$ cat src/rtl/operand_load_ctrl_if.sv
// ---------------------------------------------------------------------------
// operand_load_ctrl_if
//
// Bundles every non-clock signal of the operand load controller: the start
// and dimension controls, the bus-side row handshake, the operand-bank
// single-address port and the element stream toward the compute engine.
//
// Modports:
//   slave  - the controller itself (consumes start/rows/read data/ready,
//            produces row_ready, bank write/address, stream, busy, done)
//   master - the environment around the controller (bus, bank, engine)
// ---------------------------------------------------------------------------
interface operand_load_ctrl_if #(
   parameter int DATA_WIDTH = 32,
   parameter int BUS_WIDTH  = 64,
   parameter int ADDR_WIDTH = 32
);
   logic                  start_i;
   logic [ADDR_WIDTH-1:0] dim_i;
   logic                  row_valid_i;
   logic [BUS_WIDTH-1:0]  row_data_i;
   logic                  row_ready_o;
   logic                  mem_we_o;
   logic [ADDR_WIDTH-1:0] mem_addr_o;
   logic [DATA_WIDTH-1:0] mem_wdata_o;
   logic [DATA_WIDTH-1:0] mem_rdata_i;
   logic                  out_valid_o;
   logic [DATA_WIDTH-1:0] out_data_o;
   logic                  out_ready_i;
   logic                  busy_o;
   logic                  done_o;

   modport slave (
      input  start_i, dim_i, row_valid_i, row_data_i, mem_rdata_i, out_ready_i,
      output row_ready_o, mem_we_o, mem_addr_o, mem_wdata_o,
             out_valid_o, out_data_o, busy_o, done_o
   );

   modport master (
      output start_i, dim_i, row_valid_i, row_data_i, mem_rdata_i, out_ready_i,
      input  row_ready_o, mem_we_o, mem_addr_o, mem_wdata_o,
             out_valid_o, out_data_o, busy_o, done_o
   );
endinterface

$ cat src/rtl/operand_load_ctrl.sv
// ---------------------------------------------------------------------------
// operand_load_ctrl
//
// Owns the single-address port of the operand bank. Accepts dim rows as
// packed BUS_WIDTH words, unpacks each into one element write per cycle,
// then streams the dim x dim operand back out row-major (bank read data is
// forwarded combinationally) and pulses done for one cycle.
//
// Ports:
//   clk_i   - clock
//   rst_ni  - asynchronous active-low reset
//   bus     - operand_load_ctrl_if.slave: start/dim, row handshake,
//             bank port, element stream, busy/done
//
// Configuration macro:
//   OPERAND_LOAD_CTRL_CLEAR_EN - when defined, every accepted start first
//   zeroes all MAX_DIM*MAX_DIM bank entries (CLEAR state) before loading.
// ---------------------------------------------------------------------------
module operand_load_ctrl #(
   parameter int DATA_WIDTH = 32,
   parameter int BUS_WIDTH  = 64,
   parameter int ADDR_WIDTH = 32
) (
   input  logic                clk_i,
   input  logic                rst_ni,
   operand_load_ctrl_if.slave  bus
);

   localparam int MAX_DIM   = BUS_WIDTH / DATA_WIDTH;
   localparam int NUM_ELEMS = MAX_DIM * MAX_DIM;

   localparam logic [ADDR_WIDTH-1:0] MAX_DIM_A = ADDR_WIDTH'(MAX_DIM);
`ifdef OPERAND_LOAD_CTRL_CLEAR_EN
   localparam logic [ADDR_WIDTH-1:0] LAST_ADDR = ADDR_WIDTH'(NUM_ELEMS - 1);
`endif

   typedef enum logic [2:0] {
      IDLE      = 3'd0,
`ifdef OPERAND_LOAD_CTRL_CLEAR_EN
      CLEAR     = 3'd1,
`endif
      LOAD_WAIT = 3'd2,
      LOAD_WR   = 3'd3,
      STREAM    = 3'd4,
      DONE      = 3'd5
   } state_t;

   state_t                state;
   logic [ADDR_WIDTH-1:0] dim;
   logic [ADDR_WIDTH-1:0] row;
   logic [ADDR_WIDTH-1:0] col;
   logic [BUS_WIDTH-1:0]  row_buf;

   // Registered copies of the outputs; each is loaded with the value the
   // next state needs, so every transition below also sets the outputs.
   logic                  row_ready;
   logic                  mem_we;
   logic [ADDR_WIDTH-1:0] mem_addr;
   logic [DATA_WIDTH-1:0] mem_wdata;
   logic                  out_valid;
   logic                  busy;
   logic                  done;

   // Out-of-range dimensions (0 or larger than a row word holds) saturate.
   logic [ADDR_WIDTH-1:0] dim_eff;
   assign dim_eff = (bus.dim_i == '0 || bus.dim_i > MAX_DIM_A) ? MAX_DIM_A : bus.dim_i;

   function automatic logic [ADDR_WIDTH-1:0] addr_of(input logic [ADDR_WIDTH-1:0] r,
                                                     input logic [ADDR_WIDTH-1:0] c);
      return r * MAX_DIM_A + c;
   endfunction

   // Element select written as a compare loop so every slice is constant.
   function automatic logic [DATA_WIDTH-1:0] elem(input logic [BUS_WIDTH-1:0]  word,
                                                  input logic [ADDR_WIDTH-1:0] idx);
      logic [DATA_WIDTH-1:0] e;
      e = '0;
      for (int j = 0; j < MAX_DIM; j++) begin
         if (idx == ADDR_WIDTH'(j)) e = word[j*DATA_WIDTH +: DATA_WIDTH];
      end
      return e;
   endfunction

   // NOTE: all state and output registers use non-blocking assignments so
   // every transition reads the pre-edge values of row/col/mem_addr.
   always_ff @(posedge clk_i or negedge rst_ni) begin
      if (!rst_ni) begin
         state     <= IDLE;
         dim       <= '0;
         row       <= '0;
         col       <= '0;
         // NOTE: the row buffer is a single register, not a memory array,
         // so clearing it on reset is cheap and keeps the state deterministic.
         row_buf   <= '0;
         row_ready <= 1'b0;
         mem_we    <= 1'b0;
         mem_addr  <= '0;
         mem_wdata <= '0;
         out_valid <= 1'b0;
         busy      <= 1'b0;
         done      <= 1'b0;
      end else begin
         done <= 1'b0;
         case (state)
            IDLE: begin
               if (bus.start_i) begin
                  dim  <= dim_eff;
                  row  <= '0;
                  col  <= '0;
                  busy <= 1'b1;
`ifdef OPERAND_LOAD_CTRL_CLEAR_EN
                  mem_we    <= 1'b1;
                  mem_addr  <= '0;
                  mem_wdata <= '0;
                  state     <= CLEAR;
`else
                  row_ready <= 1'b1;
                  state     <= LOAD_WAIT;
`endif
               end
            end

`ifdef OPERAND_LOAD_CTRL_CLEAR_EN
            CLEAR: begin
               // mem_addr doubles as the sweep counter; wdata is already 0.
               if (mem_addr == LAST_ADDR) begin
                  mem_we    <= 1'b0;
                  mem_addr  <= '0;
                  row_ready <= 1'b1;
                  state     <= LOAD_WAIT;
               end else begin
                  mem_addr <= mem_addr + 1'b1;
               end
            end
`endif

            LOAD_WAIT: begin
               // row_ready is high throughout this state.
               if (bus.row_valid_i) begin
                  row_buf   <= bus.row_data_i;
                  col       <= '0;
                  row_ready <= 1'b0;
                  mem_we    <= 1'b1;
                  mem_addr  <= addr_of(row, '0);
                  mem_wdata <= bus.row_data_i[DATA_WIDTH-1:0];
                  state     <= LOAD_WR;
               end
            end

            LOAD_WR: begin
               if (col == dim - 1'b1) begin
                  col       <= '0;
                  mem_we    <= 1'b0;
                  mem_wdata <= '0;
                  mem_addr  <= '0;
                  if (row != dim - 1'b1) begin
                     row       <= row + 1'b1;
                     row_ready <= 1'b1;
                     state     <= LOAD_WAIT;
                  end else begin
                     // First stream address is 0, already loaded above.
                     row       <= '0;
                     out_valid <= 1'b1;
                     state     <= STREAM;
                  end
               end else begin
                  col       <= col + 1'b1;
                  mem_addr  <= addr_of(row, col + 1'b1);
                  mem_wdata <= elem(row_buf, col + 1'b1);
               end
            end

            STREAM: begin
               // out_valid is high throughout this state; hold the address
               // (and hence the read data) until the engine accepts.
               if (bus.out_ready_i) begin
                  if (col == dim - 1'b1) begin
                     col <= '0;
                     if (row == dim - 1'b1) begin
                        row       <= '0;
                        out_valid <= 1'b0;
                        mem_addr  <= '0;
                        busy      <= 1'b0;
                        done      <= 1'b1;
                        state     <= DONE;
                     end else begin
                        row      <= row + 1'b1;
                        mem_addr <= addr_of(row + 1'b1, '0);
                     end
                  end else begin
                     col      <= col + 1'b1;
                     mem_addr <= addr_of(row, col + 1'b1);
                  end
               end
            end

            DONE: begin
               state <= IDLE;
            end

            default: begin
               state <= IDLE;
            end
         endcase
      end
   end

   assign bus.row_ready_o = row_ready;
   assign bus.mem_we_o    = mem_we;
   assign bus.mem_addr_o  = mem_addr;
   assign bus.mem_wdata_o = mem_wdata;
   assign bus.out_valid_o = out_valid;
   // Gated so the stream output reads 0 whenever no element is offered.
   assign bus.out_data_o  = out_valid ? bus.mem_rdata_i : '0;
   assign bus.busy_o      = busy;
   assign bus.done_o      = done;

endmodule

$ cat src/flat_wrapper.sv
// flat-port wrapper written by rule: the top's interface ports become plain ports
module operand_load_ctrl_flat 
#(
   parameter int DATA_WIDTH = 32,
   parameter int BUS_WIDTH  = 64,
   parameter int ADDR_WIDTH = 32
)
  (clk_i, rst_ni, bus_start_i, bus_dim_i, bus_row_valid_i, bus_row_data_i, bus_mem_rdata_i, bus_out_ready_i, bus_row_ready_o, bus_mem_we_o, bus_mem_addr_o, bus_mem_wdata_o, bus_out_valid_o, bus_out_data_o, bus_busy_o, bus_done_o);
  operand_load_ctrl_if #(.DATA_WIDTH(DATA_WIDTH), .BUS_WIDTH(BUS_WIDTH), .ADDR_WIDTH(ADDR_WIDTH)) bus_i ();
  input  logic clk_i;
  input  logic rst_ni;
  input wire logic [$bits(bus_i.start_i)-1:0] bus_start_i;
  input wire logic [$bits(bus_i.dim_i)-1:0] bus_dim_i;
  input wire logic [$bits(bus_i.row_valid_i)-1:0] bus_row_valid_i;
  input wire logic [$bits(bus_i.row_data_i)-1:0] bus_row_data_i;
  input wire logic [$bits(bus_i.mem_rdata_i)-1:0] bus_mem_rdata_i;
  input wire logic [$bits(bus_i.out_ready_i)-1:0] bus_out_ready_i;
  output wire logic [$bits(bus_i.row_ready_o)-1:0] bus_row_ready_o;
  output wire logic [$bits(bus_i.mem_we_o)-1:0] bus_mem_we_o;
  output wire logic [$bits(bus_i.mem_addr_o)-1:0] bus_mem_addr_o;
  output wire logic [$bits(bus_i.mem_wdata_o)-1:0] bus_mem_wdata_o;
  output wire logic [$bits(bus_i.out_valid_o)-1:0] bus_out_valid_o;
  output wire logic [$bits(bus_i.out_data_o)-1:0] bus_out_data_o;
  output wire logic [$bits(bus_i.busy_o)-1:0] bus_busy_o;
  output wire logic [$bits(bus_i.done_o)-1:0] bus_done_o;
  assign bus_i.start_i = bus_start_i;
  assign bus_i.dim_i = bus_dim_i;
  assign bus_i.row_valid_i = bus_row_valid_i;
  assign bus_i.row_data_i = bus_row_data_i;
  assign bus_i.mem_rdata_i = bus_mem_rdata_i;
  assign bus_i.out_ready_i = bus_out_ready_i;
  assign bus_row_ready_o = bus_i.row_ready_o;
  assign bus_mem_we_o = bus_i.mem_we_o;
  assign bus_mem_addr_o = bus_i.mem_addr_o;
  assign bus_mem_wdata_o = bus_i.mem_wdata_o;
  assign bus_out_valid_o = bus_i.out_valid_o;
  assign bus_out_data_o = bus_i.out_data_o;
  assign bus_busy_o = bus_i.busy_o;
  assign bus_done_o = bus_i.done_o;
  operand_load_ctrl #(.DATA_WIDTH(DATA_WIDTH), .BUS_WIDTH(BUS_WIDTH), .ADDR_WIDTH(ADDR_WIDTH)) u_core (.clk_i(clk_i), .rst_ni(rst_ni), .bus(bus_i));
endmodule
$ cat config.mk
export PLATFORM = asap7
export DESIGN_NAME = operand_load_ctrl_flat
export DESIGN_NICKNAME = d
export VERILOG_FILES = /design/src/rtl/operand_load_ctrl_if.sv /design/src/rtl/operand_load_ctrl.sv /design/src/flat_wrapper.sv
export SDC_FILE = /design/constraint.sdc
export NUM_CORES = 1
export LEC_CHECK = 0
export ABC_AREA = 0
export BUFFER_PORTS_ARGS = -buffer_cell BUFx2_ASAP7_75t_R
export CORE_MARGIN = 1.5
export CORE_UTILIZATION = 55
export CORNER = TC
export CTS_CLUSTER_DIAMETER = 30
export DETAILED_ROUTE_END_ITERATION = 16
export PLACE_DENSITY = 0.83
export SLEW_MARGIN = 20
export SYNTH_ARGS = -nofsm -noshare
export SYNTH_HDL_FRONTEND = slang
export SYNTH_SLANG_ARGS = --single-unit
export TNS_END_PERCENT = 1
$ cat constraint.sdc
# times in ps, capacitances in fF
create_clock -name clk_i -period 780 [get_ports clk_i]
set_clock_uncertainty 5 [all_clocks]
set_input_delay 39 -clock clk_i [delete_from_list [all_inputs] [get_ports clk_i]]
set_output_delay 39 -clock clk_i [all_outputs]
set_load 5 [all_outputs]
==> metrics.txt <==
RePlAce Congestion 0.627; top_reg_cell synth DFFASRHQNx1; post-detail-place hpwl approximately 4100 um; first-pass GRT wire length 9340 um; Rows 73; synth unique cells 43; CTS Sinks 202; M4 routed WL 950 um; CP top delay family compound AO/OA/AOI/OAI gates; CTS Buf Count 24; Tcrit/Tclk final 0.915; Yosys warnings 1; core area 392 um2; CTS tree done; Tot GR Track Use 0.134; port bufs 233; RSZ-0062 raised after global routing no; maximum number of pins on one net before global-route repair 132; Inst Count DP approximately 2100; Max-Cap Viols 0; Clock Latency Late Sink just over 100 ps; setup violators final 0; Post-DRT Antenna Nets 0; Vert. Die Dim roughly 23 um; Worst-path clk slew 17 ps; Hold Vio Cnt, Final 0; largest area contributor in the netlist DFFASRHQNx1; area grow syn2layout 20.2%; Worst-Margin Slew 297 ps; CTS Buffer Depth 3; CP Launch Type flop; setup TNS 0 ps; count leader, synth DFFASRHQNx1; Max Slew Vio Count 0; Root Buffer BUFx4; Worst path slowest cell DFFASRHQNx1; maximum vdd drop approximately 0.0035 V; drt first pass iters 4; Non-Filler Instances 2355; post-synth top area share 0.351; H-tree depth 1; synthesized area per cell 0.133 um2; IO Count approximately 230; critical path class flop to flop; die width 22.9 um; Multi-input gate area 125 um2; crit end category flop; Syn Inst Count 1642; Synth Register Bits about 200; Via density ~8.3; slowest stage delay, CP 91 ps; routed via count 19458; mapped cell area 218 um2; Iteration-0 DRC Markers 653; Nets 2327; share of cells above drive strength 1 0.389; CP Data Arrival Time approximately 780 ps; Slew HR 0.0723; FF/Latch Area 76.6 um2; worst path cell trace OR3x1, INVx1, NOR2x1, FAx1, INVx1, FAx1, AO32x1, INVx1, NAND3x1, OA21x2, MAJx2, AO21x1, OA21x2, OA222x2, OA21x2, XNOR2x2, OA222x2, OAI22x1; Worst Path Required between 800 and 900 ps; vias in the first global route 17188; Static Leak 211 nW; diodes inserted 0; Post-synth top cells 202 x DFFASRHQNx1, 169 x AO21x1, 149 x INVx1; Cell Pwr Density around 6400 nW/um2; Die ar. 525 um2; Initial Util 0.557; Hold/Removal Path Class primary input to flop; # DRC 0; outcome complete, no violations; fillers 1688; M3 WL roughly 3000 um; Area contributors post-synth DFFASRHQNx1 35%, AO21x1 6.8%, OA21x2 5.2%, NOR2x1 4.4%, BUFx2 3.8%; WL M2 between 1500 and 2000 um; sequential-to-total area share from yosys stat 0.351; Peak Freq 1400 MHz; Max Fanout on Critical Path 11; total grt overflow 0; ys async rst share 1.00; WL/cell 2.59 um; fin util 0.669; Tmin final 714 ps; final wirelength 6090 um; WP buf/inv 3
==> per-layer routing <==
layer,track usage,vias to the layer above
M5,0.0347,4
M3,0.278,2138
M1,-,6771
M6,0,2
M2,0.307,10250
M4,0.0347,293
M7,0,-
==> layout by cell type (no fill, tap or decap), drive strengths merged <==
cell,count
AND2,68
AND3,49
AND4,28
AND5,9
AO21,169
AO22,2
AO221,56
AO222,2
AO32,19
AOI21,12
AOI211,4
AOI22,4
AOI221,1
BUF,497
DFFASRHQN,202
FA,2
INV,150
MAJ,13
NAND2,58
NAND3,6
NOR2,110
NOR3,12
OA21,112
OA211,37
OA22,6
OA221,1
OA222,3
OA31,7
OAI21,56
OAI22,48
OR2,42
OR3,83
OR4,45
OR5,23
TIEHI,202
XNOR2,53
XOR2,18
==> sequential cells by signal, indices dropped and copies added (netlist names) <==
signal and cells:
u_core.bus.busy_o 1, u_core.dim 2, u_core.row 32, u_core.state 3, u_core.bus.mem_we_o 1, u_core.bus.mem_wdata_o 32, u_core.bus.done_o 1, u_core.col 32
u_core.bus.row_ready_o 1, u_core.row_buf 64, u_core.bus.out_valid_o 1, u_core.bus.mem_addr_o 32
==> layout make-up <==
type                       count  area share
tap                          146      0.0163
sequential                   202       0.292
multi-input combinational   1158       0.476
clock inverter                 1    0.000278
tie                          202      0.0337
clock buffer                  42      0.0277
inverter                     149      0.0249
timing repair buffer         455       0.129
==> path summary, 6_finish.rpt <==
kind / start / cells after the start / slack (ps) / endpoint
max in group asynchronous: rst_ni / 5 / 675 / u_core.col[2]$_DFFE_PN0P_
setup reg to reg: u_core.col[1]$_DFFE_PN0P_ / 18 / 66 / u_core.bus.mem_addr_o[24]$_DFFE_PN0P_
min in group asynchronous: rst_ni / 5 / 8 / u_core.col[24]$_DFFE_PN0P_
hold / removal: bus_row_data_i[35] / 5 / 5 / u_core.row_buf[35]$_DFFE_PN0P_
setup / recovery: u_core.col[1]$_DFFE_PN0P_ / 18 / 66 / u_core.bus.mem_addr_o[24]$_DFFE_PN0P_
hold reg to reg: u_core.bus.mem_addr_o[25]$_DFFE_PN0P_ / 1 / 51 / u_core.bus.mem_addr_o[25]$_DFFE_PN0P_
==> logic make-up (layout without fill, tap and decap cells) <==
group,count (synthesis),count (layout),synth area share
and+or+nand+nor,533,533,0.230
AOI/OAI and AO/OA,539,539,0.280
DFF,202,202,0.351
other,1,202,0.000201
xor gates and xnor gates,71,71,0.0524
adders and majority gates,15,15,0.00970
buffers and inverters,281,647,0.0766
==> stage by stage <==
| step | instance area (um2) | power (mW) | setup WS (ps) | hold WS (ps) |
|---|---|---|---|---|
| 3_5_place_dp | 239 | 1.29 | 82.5 | 52.3 |
| 6_report | 262 | 1.68 | 65.9 | 5.21 |
| 3_3_place_gp | 239 | 1.27 | 96.5 | 51.8 |
| 2_1_floorplan | 227 | 1.14 | 131 | 12.8 |
| 5_1_grt | 262 | 1.72 | 39.1 | 0.109 |
| 4_1_cts | 262 | 1.65 | 66.1 | 0.0826 |
==> power breakdown <==
group	total, mW	switching [mW]	internal, mW	leakage [nW]
sequential	0.482	0.0784	0.403	32.8
combinational	0.906	0.514	0.392	168
clock	0.293	0.113	0.180	10.1
total	1.68	0.706	0.975	211
==> tightest hold or removal path: stages <==
cell	delay (ps)
BUFx2	15
BUFx2	17
BUFx2	17
AO21x1	20
BUFx2	18
==> timing repair <==
item,CTS,global route
setup buffers,0,0
hold buffers,207,0
hold endpoints to repair,202,0
Power figures use the tool's default switching activity.
